### config.mk
export PLATFORM = asap7
export DESIGN_NAME = ps2_key_decoder
export DESIGN_NICKNAME = d
export VERILOG_FILES = /design/src/rtl/ps2_key_decoder.sv
export SDC_FILE = /design/constraint.sdc
export NUM_CORES = 1
export LEC_CHECK = 0
export BUFFER_PORTS_ARGS = -buffer_cell BUFx2_ASAP7_75t_R
export CORE_AREA = 1.2 1.2 9.2 9.4
export CORNER = TC
export CTS_BUF_LIST = BUFx4_ASAP7_75t_R
export CTS_CLUSTER_SIZE = 25
export DETAILED_ROUTE_END_ITERATION = 16
export DIE_AREA = 0 0 10.4 10.6
export GPL_ROUTABILITY_DRIVEN = 0
export GPL_TIMING_DRIVEN = 0
export PLACE_DENSITY = 0.95
export SETUP_SLACK_MARGIN = 40.0
export SYNTH_ARGS = -nofsm -noshare
export SYNTH_HDL_FRONTEND = slang
export SYNTH_SLANG_ARGS = --single-unit
### constraint.sdc
# times in ps, capacitances in fF
create_clock -name clk -period 1160 [get_ports clk]
set_clock_uncertainty 20 [all_clocks]
set_input_delay 232 -clock clk [delete_from_list [all_inputs] [get_ports clk]]
set_output_delay 232 -clock clk [all_outputs]
set_load 2 [all_outputs]
### src/rtl/ps2_key_decoder.sv
// PS/2 scan-code set 2 decoder: turns the received byte stream into make/break
// events, tracks the held state of the Mandelbrot navigation keys, and flags
// Esc presses and complete Pause sequences.
module ps2_key_decoder #(
  parameter int CLK_FREQ          = 50_000_000,
  parameter int PREFIX_TIMEOUT_US = 2000,
  parameter bit SUPPRESS_REPEAT   = 1'b1
) (
  input  logic       clk,
  input  logic       reset,
  input  logic       code_new,
  input  logic [7:0] code_in,
  output logic       key_valid,
  output logic [7:0] key_code,
  output logic       key_ext,
  output logic       key_break,
  output logic [7:0] keys_held,
  output logic       view_reset,
  output logic       pause_evt
);

  localparam int TIMEOUT = CLK_FREQ / 1_000_000 * PREFIX_TIMEOUT_US;
  localparam int CW = $clog2(TIMEOUT + 1);
  localparam logic [CW-1:0] CNT_LAST = CW'(TIMEOUT - 1);

  typedef enum logic [2:0] {
    S_IDLE,
    S_EXT,
    S_BRK,
    S_EXT_BRK,
    S_SKIP
  } state_t;

  state_t        state_q, state_d;
  logic [2:0]    skip_q, skip_d;
  logic [CW-1:0] cnt_q, cnt_d;

  logic       key_valid_q, key_ext_q, key_break_q, view_reset_q, pause_evt_q;
  logic [7:0] key_code_q, keys_held_q, held_d;

  logic       evt, evtExt, evtBreak, pauseHit, emit;
  logic       mapHit;
  logic [2:0] mapIdx;

  // Returns {hit, bit index} of a navigation key in the held-key bitmap.
  function automatic logic [3:0] keyIndex(input logic [7:0] code, input logic ext);
    logic [3:0] r;
    r = 4'b0000;
    case ({ext, code})
      9'h175:  r = 4'b1000;
      9'h172:  r = 4'b1001;
      9'h16B:  r = 4'b1010;
      9'h174:  r = 4'b1011;
      9'h079:  r = 4'b1100;
      9'h07B:  r = 4'b1101;
      9'h043:  r = 4'b1110;
      9'h042:  r = 4'b1111;
      default: r = 4'b0000;
    endcase
    return r;
  endfunction

  // Keyboard housekeeping bytes that carry no key information.
  function automatic logic isIgnored(input logic [7:0] code);
    return (code == 8'hAA) || (code == 8'hEE) || (code == 8'hFA) ||
           (code == 8'hFE) || (code == 8'h00) || (code == 8'hFF);
  endfunction

  // E0 12 / E0 59 are the fake-shift bytes some keyboards wrap around extended keys.
  function automatic logic isFakeShift(input logic [7:0] code);
    return (code == 8'h12) || (code == 8'h59);
  endfunction

  // Prefix tracking, Pause skipping and the prefix timeout; a byte arriving in
  // the expiry cycle wins over the timeout.
  always_comb begin
    state_d  = state_q;
    skip_d   = skip_q;
    cnt_d    = cnt_q;
    evt      = 1'b0;
    evtExt   = 1'b0;
    evtBreak = 1'b0;
    pauseHit = 1'b0;
    if (code_new) begin
      cnt_d = '0;
      case (state_q)
        S_IDLE: begin
          if (code_in == 8'hE0) begin
            state_d = S_EXT;
          end else if (code_in == 8'hF0) begin
            state_d = S_BRK;
          end else if (code_in == 8'hE1) begin
            state_d = S_SKIP;
            skip_d  = 3'd7;
          end else if (!isIgnored(code_in)) begin
            evt = 1'b1;
          end
        end
        S_EXT: begin
          if (code_in == 8'hF0) begin
            state_d = S_EXT_BRK;
          end else begin
            state_d = S_IDLE;
            if (!isFakeShift(code_in)) begin
              evt    = 1'b1;
              evtExt = 1'b1;
            end
          end
        end
        S_BRK: begin
          state_d  = S_IDLE;
          evt      = 1'b1;
          evtBreak = 1'b1;
        end
        S_EXT_BRK: begin
          state_d = S_IDLE;
          if (!isFakeShift(code_in)) begin
            evt      = 1'b1;
            evtExt   = 1'b1;
            evtBreak = 1'b1;
          end
        end
        S_SKIP: begin
          skip_d = skip_q - 3'd1;
          if (skip_q == 3'd1) begin
            state_d  = S_IDLE;
            pauseHit = 1'b1;
          end
        end
        default: state_d = S_IDLE;
      endcase
    end else if (state_q != S_IDLE) begin
      if (cnt_q == CNT_LAST) begin
        state_d = S_IDLE;
        cnt_d   = '0;
      end else begin
        cnt_d = cnt_q + CW'(1);
      end
    end else begin
      cnt_d = '0;
    end
  end

  // Decide whether a decoded event is reported and how it changes the held bitmap.
  always_comb begin
    {mapHit, mapIdx} = keyIndex(code_in, evtExt);
    held_d = keys_held_q;
    emit   = 1'b0;
    if (evt) begin
      emit = !(SUPPRESS_REPEAT && !evtBreak && mapHit && keys_held_q[mapIdx]);
      if (mapHit) begin
        held_d[mapIdx] = !evtBreak;
      end
    end
  end

  // Decoder state registers.
  always_ff @(posedge clk) begin
    if (reset) begin
      state_q <= S_IDLE;
      skip_q  <= 3'd0;
      cnt_q   <= '0;
    end else begin
      state_q <= state_d;
      skip_q  <= skip_d;
      cnt_q   <= cnt_d;
    end
  end

  // Registered event outputs; the event fields hold until the next reported event.
  always_ff @(posedge clk) begin
    if (reset) begin
      key_valid_q  <= 1'b0;
      key_code_q   <= 8'h00;
      key_ext_q    <= 1'b0;
      key_break_q  <= 1'b0;
      keys_held_q  <= 8'h00;
      view_reset_q <= 1'b0;
      pause_evt_q  <= 1'b0;
    end else begin
      key_valid_q  <= emit;
      keys_held_q  <= held_d;
      view_reset_q <= emit && !evtBreak && !evtExt && (code_in == 8'h76);
      pause_evt_q  <= pauseHit;
      if (emit) begin
        key_code_q  <= code_in;
        key_ext_q   <= evtExt;
        key_break_q <= evtBreak;
      end
    end
  end

  assign key_valid  = key_valid_q;
  assign key_code   = key_code_q;
  assign key_ext    = key_ext_q;
  assign key_break  = key_break_q;
  assign keys_held  = keys_held_q;
  assign view_reset = view_reset_q;
  assign pause_evt  = pause_evt_q;

endmodule

# == Yosys cells after proc, flatten, opt, wreduce, memory -nomap -nowiden ==
# Index checks and enable logic that the tools add are counted.
# totals
regBits,44
# classes
addsub,2
magnitude_cmp,2
eq_ne,30
mux,33
bitwise_logic,3
reduce_logical,26
# ops
operator,count
$eq A8 B8 Y1 const B,8
$eq A9 B7 Y1 const B,4
$eq A9 B9 Y1 const B,4
$pmux W4 S8,1
$mux W3,10
$add A17 B1 Y17 const B,1
$eq A17 B17 Y1 const B,1
$eq A8 B7 Y1 const B,2
$mux W1,13
$pmux W3 S3,1
$bwmux W8,1
$eq A8 B5 Y1 const B,1
$logic_not A8 Y1,1
$eq A3 B1 Y1 const B,2
$eq A3 B2 Y1 const B,2
$logic_and A1 B1 Y1,6
$logic_or A1 B1 Y1,6
$ne A2 B2 Y1 const B,3
$pmux W3 S2,1
$reduce_bool A2 Y1,3
$ne A5 B5 Y1 const B,1
$reduce_and A5 Y1,1
$lt A3 B4 Y1 const B,1
$pmux W1 S2,2
16 further kinds,20

# == Depth between registers and ports, before layout ==
# Gate-level depths: netlist (run 1).
# depth
depth_word,16
ltp_mapped,11
depth_no_buf,8

# == Worst setup path before layout (run 1) ==
# OpenSTA, ideal clock, no wires.
# synth_path
kind,in2reg
start,input port code_in[3]
end,"register view_reset_q, in the netlist view_reset"
setup_ps,20.7
arrival_ps,567.7
slack_ps,551.6
path_stages,10
cell_sequence,BUFx4f -> OR4x1 -> OR4x2 -> OAI21x1 -> OA211x2 -> OR3x1 -> AOI211x1 -> BUFx6f -> AOI21x1 -> AND4x1
# synth_via
elab_chain_cells,16
elab_cells_between_ends,50
classes_between,eq/ne (19); mux (16); reduce/logical (15)
# synth_lines
item,line_no,text
start: declaration,12,"input logic [7:0] code_in,"
"$eq A8 B5 Y1, or another cell as far along",71,return (code == 8'h12) || (code == 8'h59);
"$logic_or A1 B1 Y1, on equally long branches","71, 65",
$mux W1 or $logic_or A1 B1 Y1 (tied branches),"104, 117, 65",
$mux W1 or $logic_or A1 B1 Y1 (tied branches),"100, 65",
$pmux W1 S2 or $logic_or A1 B1 Y1 (tied branches),"86, 66",
$mux W1 or $logic_or A1 B1 Y1 (tied branches),"84, 66",
"$eq A9 B7 Y1, or another cell as far along",49,"case ({ext, code})"
$pmux W4 S8 or $mux W1 (tied branches),"49, 92",
$bmux W1 S3 or $mux W1 (tied branches),"150, 90",
"$mux W1, on equally long branches","150, 88",
$logic_and A1 B1 Y1 or $pmux W1 S4 (tied branches),"150, 86",
$logic_not A1 Y1 or $mux W1 (tied branches),"150, 84",
$mux W1,149,if (evt) begin
$logic_and A1 B1 Y1 (2 in series),183,view_reset_q <= emit && !evtBreak && !evtExt && (code_in == 8'h76);
$logic_and A1 B1 Y1 *,183,
end signal: assignment,183,
end: declaration,38,"logic key_valid_q, key_ext_q, key_break_q, view_reset_q, pause_evt_q;"
# Every way passes the cells marked *; elsewhere a longest branch is shown, timed or not. The select of a mux whose other input is x is not followed.
# A chain may end at the register's enable or synchronous reset.

# == Worst setup path after layout (run 1) ==
# layout_path
start,input port code_in[2]
end,"register view_reset_q, in the netlist view_reset"
# The elaborated chain is that of the path after synthesis.

==> out/results.ini, run 1 <==
[drt]
num_vias=3138
drtPass1Iterations=4
ant_nets=0
viasPerCell=7.543
wl_um=755
drt_iter0_drc=58
drc=0
wl_per_cell_um=1.815

[clock_tree]
root_buffer=BUFx4
cts-resized-gates=0
clock_latency_ps=59
post-cts-setup-buffers=0
numCtsBuffers=5
ctsLongestPathBuffers=2
htreeDepth=2
clk_pin_slew_ps=26
hold_buffers=0
cts_tree=built
clock_sinks=44

[worst_setup_path]
max_stage_delay_ps=57
worstPathRequired_ps=1184
crit_fanout=10
cp_slowest_cell=OR4x2
endpoint_kind=flop
worst_setup_path_start_kind=input pin
path_cells=BUFx3 > OR4x1 > OR4x2 > OAI21x1 > OA211x2 > OR3x1 > AOI211x1 > BUFx6f > AOI21x1 > AND4x1
cp.arrival_ps=602
crit_type=in2reg

[pwr]
ir_drop_mv=0.7427
power_density_nw_per_um2=1851
p_leak_nw=40.92
power_w=0.00008233

[global_routing]
grt-ovfl-total=0
grt_pass1_wl_um=1228
grt_pass1_vias=2811
grt_use_total_pct=8.370
grt_max_degree=15

[final_layout]
drive_above_1_share_pct=36.03
diodes=0
multi_input_area_um2=23.85
stdcell_count=416
fin_area_um2=44.47
fill_cells=308
fin_nets=368
area_delta_synth_final_pct=10.39
post-route-util_pct=71.55
regArea_um2=12.83

[yosys]
yosysTopAreaCell=DFFHQNx1
synth_flop_cell=DFFHQNx1
synth_nets=337
yosysMostFrequentCell=INVx1
ys_async_sr_fraction_pct=0
synth_warnings=1
ys_top_cells_by_count=INVx1 (45), DFFHQNx1 (44), OA211x2 (29)
synthCells=326
ys_ff_latch=44
seq_area_frac_synth_pct=31.85
syn_area_um2=40.29
synth.distinct_cells=35
synth_top_cell_area_share_pct=31.85
ys_top_cells_by_area=DFFHQNx1 (32%), OA211x2 (8.4%), AND3x1 (6.1%)
syn_avg_cell_area_um2=0.1236

[status]
status=completed

[flow_run]
max_cap_viol_count=0

[sta]
maxSlewHeadroom_pct=76.09
tns_ps=0
finalSetupViolCount=0
drv_slew=0
fmax_mhz=1732
tightest_slew_ps=76.52
fin_crit_ps=577.4
rsz0062_at_grt=no
final-hold-violation-count=0
period_share_pct=49.77

[placement]
postPlaceCellArea_um2=43.73
post-dp-hpwl_um=572.3
placed_cells=408
portBuffers=24

[die]
io_pins=32
die_h_um=10.60
core_um2=62.15
chipWidth_um=10.40
initial_utilization_pct=64.81
rows=29
die_area_um2=110.2

[min_path]
hp-class=reg2reg

-- cell usage in the layout (no fill, tap or decap), types with 10 or more instances in the layout --
| cell type | netlist | routed |
|---|---|---|
| OR3x1 | 14 | 14 |
| OR4x1 | 10 | 10 |
| OA211x2 | 29 | 29 |
| BUFx2 | 12 | 36 |
| AND2x2 | 20 | 20 |
| OAI21x1 | 10 | 10 |
| DFFHQNx1 | 44 | 44 |
| NAND2x1 | 26 | 26 |
| AND3x1 | 28 | 28 |
| INVx1 | 45 | 45 |
-- metal layers --
metal / up-vias / routed length (um) / part of all wire, % / GRT usage, %
M7: - / 0 / 0 / 0
M1: 1223 / - / - / -
M4: 26 / 96 / 13 / 2.707
M6: 0 / 0 / 0 / 0
M3: 249 / 357 / 47 / 16.86
M5: 0 / 23 / 3.0 / 1.983
M2: 1640 / 277 / 37 / 18.95
-- metrics by stage --
stage	worst slack [ps]	hold slack [ps]
floorplan	551.6	43.45
global placement	524.6	46.02
detailed placement	521.3	47.73
CTS	586.2	47.48
global route	574.5	51.06
finish	582.6	47.23
-- cell type report --
| type | count | share of cell area [%] |
|---|---|---|
| Sequential cell | 44 | 28.85 |
| Inverter | 45 | 4.426 |
| Multi-Input combinational cell | 219 | 53.64 |
| Tap cell | 58 | 3.803 |
| Clock inverter | 3 | 0.5246 |
| Timing Repair Buffer | 24 | 3.934 |
| Clock buffer | 5 | 1.148 |
| Buffer | 18 | 3.672 |
-- registers in the layout, summed over array words and instances, names as in the netlist --
signal      cells
cnt_q          17
key_break       1
key_code        8
key_ext         1
key_valid       1
keys_held       8
pause_evt       1
skip_q          3
state_q         3
view_reset      1
-- cells by family after synthesis --
group	after synthesis	synth area share (%)
AOI/OAI and AO/OA	81	26.46
xor gates and xnor gates	6	2.389
buffers and inverters	63	8.940
DFF	44	31.85
and+or+nand+nor	132	30.37
-- path summary, 6_finish.rpt --
check / cells after the start / to / slack, ps / from
max: 10 / view_reset$_SDFF_PP0_ / 583 / code_in[2]
min: 2 / cnt_q[4]$_SDFF_PP0_ / 47 / cnt_q[4]$_SDFF_PP0_
max reg2reg: 9 / cnt_q[16]$_SDFF_PP0_ / 708 / cnt_q[0]$_SDFF_PP0_
min reg2reg: 2 / cnt_q[4]$_SDFF_PP0_ / 47 / cnt_q[4]$_SDFF_PP0_
-- worst max-delay path, delay by kind of cell --
family	cells	cell delay, ps
buffers and inverters	2	57
AOI/OAI and AO/OA	4	152
and+or+nand+nor	4	155
-- report_power, final --
part	switching [W]	internal [W]	leakage, nW
clock network	0.0000157	0.00000898	0.853
logic	0.00000662	0.00000485	30.4
registers	0.000000402	0.0000458	9.70
total	0.0000227	0.0000596	40.9
No activity file was read; power rests on OpenSTA's default activity.
==> run 2, diff against run 1 <==
ABC_AREA = 1   (was not set)
CORE_AREA = 1.2 1.2 10.4 10.6   (was 1.2 1.2 9.2 9.4)
DIE_AREA = 0 0 11.6 11.8   (was 0 0 10.4 10.6)
PLACE_DENSITY = 0.88   (was 0.95)
clock period = 530 ps   (was 1160 ps; I/O delays follow)
==> run 2 against run 1 <==
Utilization down 12 points. Via count up 3.3%. Combinational power grew to 2.6 times the previous value. Count of clock-buffer cells in the layout unchanged. Sequential share of layout area shrank 3.2 points. Largest cell class unchanged. Cell area increased by 13%. Total power is 120% higher. Synthesized area increased by 14%. Die area increased by 24%. Largest power group unchanged. Worst hold slack got worse by 6.6 ps. Flip-flop and latch count unchanged. Clock power increased by 110%.
==> out/results.ini, run 2 <==
[final_layout]
stdcell_count=501  ; was 416
fill_cells=418  ; was 308
fin_area_um2=50.10  ; was 44.47 um2
final_common_cell=INVx1  ; unchanged
drive_above_1_share_pct=20.55  ; was 36.03%
largest_reg_flops=17  ; unchanged
largest-register=cnt_q  ; unchanged
fin_nets=443  ; was 368
area_delta_synth_final_pct=9.533  ; was 10.39%
post-route-util_pct=59.80  ; was 71.55%
diodes=0  ; unchanged
final_cell_mix=INVx1 (74), NAND2x1 (47), DFFHQNx1 (44), AOI21x1 (33), NOR2x1 (31)  ; was INVx1 (45), DFFHQNx1 (44), BUFx2 (36), OA211x2 (29), AND3x1 (28)

[sta]
fin_crit_ps=454.5
period_share_pct=85.76
tightest_slew_ps=112.4  ; was 76.52 ps
finalSetupViolCount=0  ; unchanged
tns_ps=0  ; unchanged
setup_slack_ps=75.49  ; was 582.6 ps
fmax_mhz=2200
maxSlewHeadroom_pct=64.89  ; was 76.09%
rsz0062_at_grt=no  ; unchanged
drv_slew=0  ; unchanged
final-hold-violation-count=0  ; unchanged

[drt]
wl_um=764  ; was 755 um
route.m3.wl_um=384  ; was 357 um
drtPass1Iterations=2  ; was 4
ant_nets=0  ; unchanged
wl_m4_um=59  ; was 96 um
wl_per_cell_um=1.525  ; was 1.815 um
drt_iter0_drc=53  ; was 58
wl_m2_um=290  ; was 277 um
num_vias=3241  ; was 3138
viasPerCell=6.469  ; was 7.543
drc=0  ; unchanged

[clock_tree]
clock_sinks=44  ; unchanged
root_buffer=BUFx4  ; unchanged
clk_pin_slew_ps=27  ; was 26 ps
hold_buffers=0  ; unchanged
ctsLongestPathBuffers=2  ; unchanged
post-cts-setup-buffers=0  ; unchanged
clock_latency_ps=58  ; was 59 ps
cts-resized-gates=0  ; unchanged
numCtsBuffers=5  ; unchanged
cts_tree=built  ; unchanged
htreeDepth=2  ; unchanged

[status]
status=completed  ; unchanged

[pwr]
p_switching_w=0.00005309  ; was 0.00002269 W
p_leak_nw=43.38  ; was 40.92 nW
p_sw_share_pct=28.93  ; was 27.56%
power_density_nw_per_um2=3663  ; was 1851 nW/um2
pwr-share-clk_pct=28.0  ; was 29.9%
ir_drop_mv=1.230  ; was 0.7427 mV
combPwrFrac_pct=16.5  ; was 14.0%
p_seq_share_pct=55.5  ; was 56.1%
p_int_w=0.0001304  ; was 0.00005960 W

[yosys]
seq_area_frac_synth_pct=28.05  ; was 31.85%
synth_flop_cell=DFFHQNx1  ; unchanged
yosysMostFrequentCell=INVx1  ; unchanged
ys_ff_latch=44  ; unchanged
synth_top_cell_area_share_pct=28.05  ; was 31.85%
synth_nets=413  ; was 337
ys_top_cells_by_area=DFFHQNx1 (28%), NAND2x1 (9.0%), AOI21x1 (8.4%)  ; was DFFHQNx1 (32%), OA211x2 (8.4%), AND3x1 (6.1%)
ys_async_sr_fraction_pct=0  ; unchanged
ys_top_cells_by_count=INVx1 (74), NAND2x1 (47), DFFHQNx1 (44)  ; was INVx1 (45), DFFHQNx1 (44), OA211x2 (29)
yosysTopAreaCell=DFFHQNx1  ; unchanged
synthCells=402  ; was 326
syn_avg_cell_area_um2=0.1138  ; was 0.1236 um2
synth_warnings=1  ; unchanged
synth.distinct_cells=26  ; was 35
syn_area_um2=45.74  ; was 40.29 um2

[worst_setup_path]
worstPathRequired_ps=554  ; was 1184 ps
crit_type=in2reg  ; unchanged
worst_setup_path_start_kind=input pin  ; unchanged
cp.arrival_ps=478  ; was 602 ps
endpoint_kind=flop  ; unchanged
reg2reg_from=state_q[0]$_SDFFE_PP0P_  ; was cnt_q[0]$_SDFF_PP0_
critPathLaunch=code_in[5]  ; was code_in[2]
crit_fanout=10  ; unchanged

[placement]
post-dp-hpwl_um=624.1  ; was 572.3 um
postPlaceCellArea_um2=49.40  ; was 43.73 um2
portBuffers=23  ; was 24
placed_cells=493  ; was 408
pre_cts_ws_ps=15.94  ; was 521.3 ps

[global_routing]
grt_pass1_wl_um=1323  ; was 1228 um
grt_max_degree=14  ; was 15
grt-ovfl-total=0  ; unchanged
grt_pass1_vias=3053  ; was 2811
grt_use_total_pct=7.167  ; was 8.370%

[die]
chipWidth_um=11.60  ; was 10.40 um
core_um2=83.78  ; was 62.15 um2
io_pins=32  ; unchanged
rows=34  ; was 29
die_area_um2=136.9  ; was 110.2 um2
die_h_um=11.80  ; was 10.60 um
initial_utilization_pct=54.59  ; was 64.81%

[min_path]
hp-class=reg2reg  ; unchanged
hp-start=keys_held[0]$_SDFFE_PP0P_  ; was cnt_q[4]$_SDFF_PP0_

[flow_run]
max_cap_viol_count=0  ; unchanged

run 2: changes by cell type after synthesis, sizes merged, moves of 17 or more:
cell,previous run,this run
AOI21,3,33
OA211,29,5
INV,45,77
OAI21,10,27
NAND2,27,52
NOR2,8,37
run 2: power by group through the flow:
stage / registers [W] / logic, W / clock network [W]
after floorplan: 0.000106 / 0.0000257 / 0
after global placement: 0.000106 / 0.0000299 / 0
after detailed placement: 0.000106 / 0.0000302 / 0
after CTS: 0.000102 / 0.0000303 / 0.0000519
after global routing: 0.000102 / 0.0000318 / 0.0000548
final: 0.000102 / 0.0000302 / 0.0000514
run 2: critical path, cell delays in order:
cell and delay [ps]:
BUFx2 24, INVx1 24, NAND2x1 23, NOR2x1 17, NAND2x1 21, NAND3x2 20
NOR2x2 35, INVx2 19, NAND2x2 20, NAND2x1 31, AOI21x1 23, OAI21x1 13
AOI21x1 53, OAI21x1 23, AOI21x1 15
run 2: final timing paths:
path         slack (ps)  cells after the start                   endpoint
max                  75                     15   key_code[6]$_SDFFE_PP0P_
min reg2reg          41                      1  keys_held[0]$_SDFFE_PP0P_
max reg2reg          87                     12   key_code[6]$_SDFFE_PP0P_
min                  41                      1  keys_held[0]$_SDFFE_PP0P_
run 2: stage by stage:
stage / power, W / hold WS (ps)
floorplan: 0.0001315 / 38.17
global placement: 0.0001359 / 39.99
detailed placement: 0.0001363 / 41.98
CTS: 0.0001840 / 41.60
global route: 0.0001885 / 43.87
finish: 0.0001835 / 40.62
run 2: kinds of logic (layout without fill, tap and decap cells):
group,count (synthesis),count (layout),synth area share [%]
simple gates,179,179,40.23
buf+inv,91,122,10.42
compound gates,88,88,21.29
flops,44,44,28.05
run 2: metal layers:
metal | global-route usage (%) | part of all wire (%) | vias up
M7 | 0 | 0 | -
M6 | 0 | 0 | 0
M3 | 14.92 | 50 | 143
M5 | 2.159 | 3.8 | 0
M4 | 1.591 | 7.7 | 27
M1 | - | - | 1353
M2 | 16.06 | 38 | 1718
run 2: layout make-up:
type | instances | area (um2) | share of cell area, %
clock inverter | 3 | 0.1895 | 0.3783
timing repair buffer | 23 | 1.677 | 3.347
clock buffer | 5 | 0.5103 | 1.019
sequential | 44 | 12.83 | 25.61
multi-input combinational | 267 | 28.14 | 56.17
tap | 68 | 1.983 | 3.958
inverter | 77 | 3.412 | 6.810
buffer | 14 | 1.356 | 2.707
==> run 3, diff against run 2 <==
CORE_AREA = 1.2 1.2 12.2 9.1   (was 1.2 1.2 10.4 10.6)
DIE_AREA = 0 0 13.4 10.3   (was 0 0 11.6 11.8)
==> run 3 against run 2 <==
Register-to-register slack worse by 3 ps. Sequential power barely moved. Utilization increased by 0.53 points. Via count grew 2.6%. Non-clock buffer count stayed put. Worst hold slack got worse by 0.89 ps.
==> out/results.ini, run 3 (same netlist as run 2, synthesis figures left out) <==
[status]
status=completed  ; unchanged

[drt]
drt_iter0_drc=63  ; was 53
viasPerCell=6.800  ; was 6.469
drtPass1Iterations=3  ; was 2
wl_um=823  ; was 764 um
drc=0  ; unchanged
num_vias=3325  ; was 3241
ant_nets=0  ; unchanged
wl_per_cell_um=1.683  ; was 1.525 um

[clock_tree]
numCtsBuffers=5  ; unchanged
htreeDepth=2  ; unchanged
hold_buffers=0  ; unchanged
root_buffer=BUFx4  ; unchanged
clock_sinks=44  ; unchanged
ctsLongestPathBuffers=2  ; unchanged
post-cts-setup-buffers=0  ; unchanged
clock_latency_ps=58  ; about the same
cts_tree=built  ; unchanged
clk_pin_slew_ps=26  ; was 27 ps
cts-resized-gates=0  ; unchanged

[sta]
maxSlewHeadroom_pct=64.27  ; was 64.89%
drv_slew=0  ; unchanged
fin_crit_ps=461.0  ; was 454.5 ps
tns_ps=0  ; unchanged
period_share_pct=86.98  ; was 85.76%
final-hold-violation-count=0  ; unchanged
finalSetupViolCount=0  ; unchanged
tightest_slew_ps=114.3  ; was 112.4 ps
rsz0062_at_grt=no  ; unchanged
fmax_mhz=2169  ; was 2200 MHz

[placement]
portBuffers=23  ; unchanged
post-dp-hpwl_um=658.8  ; was 624.1 um

[worst_setup_path]
endpoint_kind=flop  ; unchanged
cp-endpoint=key_code[5]$_SDFFE_PP0P_  ; was key_code[6]$_SDFFE_PP0P_
critPathLaunch=code_in[5]  ; unchanged
r2r_cells=12  ; unchanged
worstPathRequired_ps=554  ; about the same
r2r-end=key_code[5]$_SDFFE_PP0P_  ; was key_code[6]$_SDFFE_PP0P_
rrSetupSlack_ps=85  ; was 87 ps
crit_type=in2reg  ; unchanged
worst_setup_path_start_kind=input pin  ; unchanged
cp.arrival_ps=485  ; was 478 ps
crit_fanout=10  ; unchanged
reg2reg_from=state_q[0]$_SDFFE_PP0P_  ; unchanged

[global_routing]
grt-ovfl-total=0  ; unchanged
grt_use_total_pct=7.217  ; was 7.167%
grt_pass1_vias=3083  ; was 3053
grt_max_degree=14  ; unchanged
grt_pass1_wl_um=1360  ; was 1323 um

[die]
chipWidth_um=13.40  ; was 11.60 um
initial_utilization_pct=55.46  ; was 54.59%
rows=28  ; was 34
die_area_um2=138.0  ; was 136.9 um2
core_um2=82.46  ; was 83.78 um2
die_h_um=10.30  ; was 11.80 um
io_pins=32  ; unchanged

[final_layout]
area_delta_synth_final_pct=8.768  ; was 9.533%
fin_nets=443  ; unchanged
fill_cells=443  ; was 418
largest_reg_flops=17  ; unchanged
diodes=0  ; unchanged
final_common_cell=INVx1  ; unchanged
final_cell_mix=INVx1 (74), NAND2x1 (47), DFFHQNx1 (44), AOI21x1 (33), NOR2x1 (31)  ; unchanged
largest-register=cnt_q  ; unchanged
drive_above_1_share_pct=20.55  ; unchanged

[pwr]
ir_drop_mv=1.644  ; was 1.230 mV
power_w=0.0001849  ; was 0.0001835 W
power_density_nw_per_um2=3717  ; was 3663 nW/um2
p_leak_nw=43.38  ; unchanged

[flow_run]
max_cap_viol_count=0  ; unchanged

[min_path]
hp-class=reg2reg  ; unchanged

[run 3: cell counts in the layout (fill, tap and decap cells not counted)]
No cell type changed its count.
[run 3: worst min-delay path by stage]
stage                                    startpoint                        end  slack (ps)  depth (start not counted)
after floorplan           keys_held[0]$_SDFFE_PP0P_  keys_held[0]$_SDFFE_PP0P_          38                          1
after global placement    keys_held[6]$_SDFFE_PP0P_  keys_held[6]$_SDFFE_PP0P_          41                          1
after detailed placement  keys_held[0]$_SDFFE_PP0P_  keys_held[0]$_SDFFE_PP0P_          40                          1
after CTS                 keys_held[0]$_SDFFE_PP0P_  keys_held[0]$_SDFFE_PP0P_          40                          1
after global routing      keys_held[0]$_SDFFE_PP0P_  keys_held[0]$_SDFFE_PP0P_          42                          1
final                     keys_held[0]$_SDFFE_PP0P_  keys_held[0]$_SDFFE_PP0P_          40                          1
[run 3: final cells by class]
| type | count | area (um2) | area share (%) |
|---|---|---|---|
| multi-input combinational | 267 | 28.14 | 56.57 |
| timing repair buffer | 23 | 1.677 | 3.370 |
| clock inverter | 3 | 0.1895 | 0.3810 |
| clock buffer | 5 | 0.5103 | 1.026 |
| sequential | 44 | 12.83 | 25.79 |
| buffer | 14 | 1.356 | 2.726 |
| tap | 56 | 1.633 | 3.283 |
| inverter | 77 | 3.412 | 6.858 |
[run 3: metal layers]
metal | GRT usage [%] | routed length, um
M6 | 0 | 0
M4 | 2.208 | 83
M5 | 1.085 | 11
M7 | 0 | 0
M3 | 13.46 | 373
M2 | 18.20 | 355
[run 3: stage by stage]
step	std cells	area [um2]	setup WS, ps	utilization (%)	hold WS [ps]
final	489	49.75	69.00	60.33	39.73
after global routing	489	49.75	48.98	60.33	41.96
after CTS	489	49.75	74.87	60.33	39.95
after detailed placement	481	49.05	9.688	59.48	40.38
after global placement	481	49.05	17.06	59.48	40.59
after floorplan	402	45.74	63.38	-	38.17
[run 3: power breakdown]
part / switching [W] / internal, W / leakage (nW) / total [W]
combinational: 0.0000193 / 0.0000110 / 32.9 / 0.0000303
sequential: 0.00000133 / 0.000100 / 9.69 / 0.000102
clock: 0.0000338 / 0.0000189 / 0.776 / 0.0000528
total: 0.0000545 / 0.000130 / 43.4 / 0.000185
[run 3: worst max-delay path, cell delays in order]
cell and delay [ps]:
BUFx2 24, INVx1 27, NAND2x1 21, NOR2x1 16
NAND2x1 16, NAND3x2 27, NOR2x2 38, NOR2x2 27
INVx2 16, NAND2x2 23, NOR2x2 20, NOR2x2 16
INVx2 9, AOI21x1 52, OAI21x1 23, AOI21x1 14
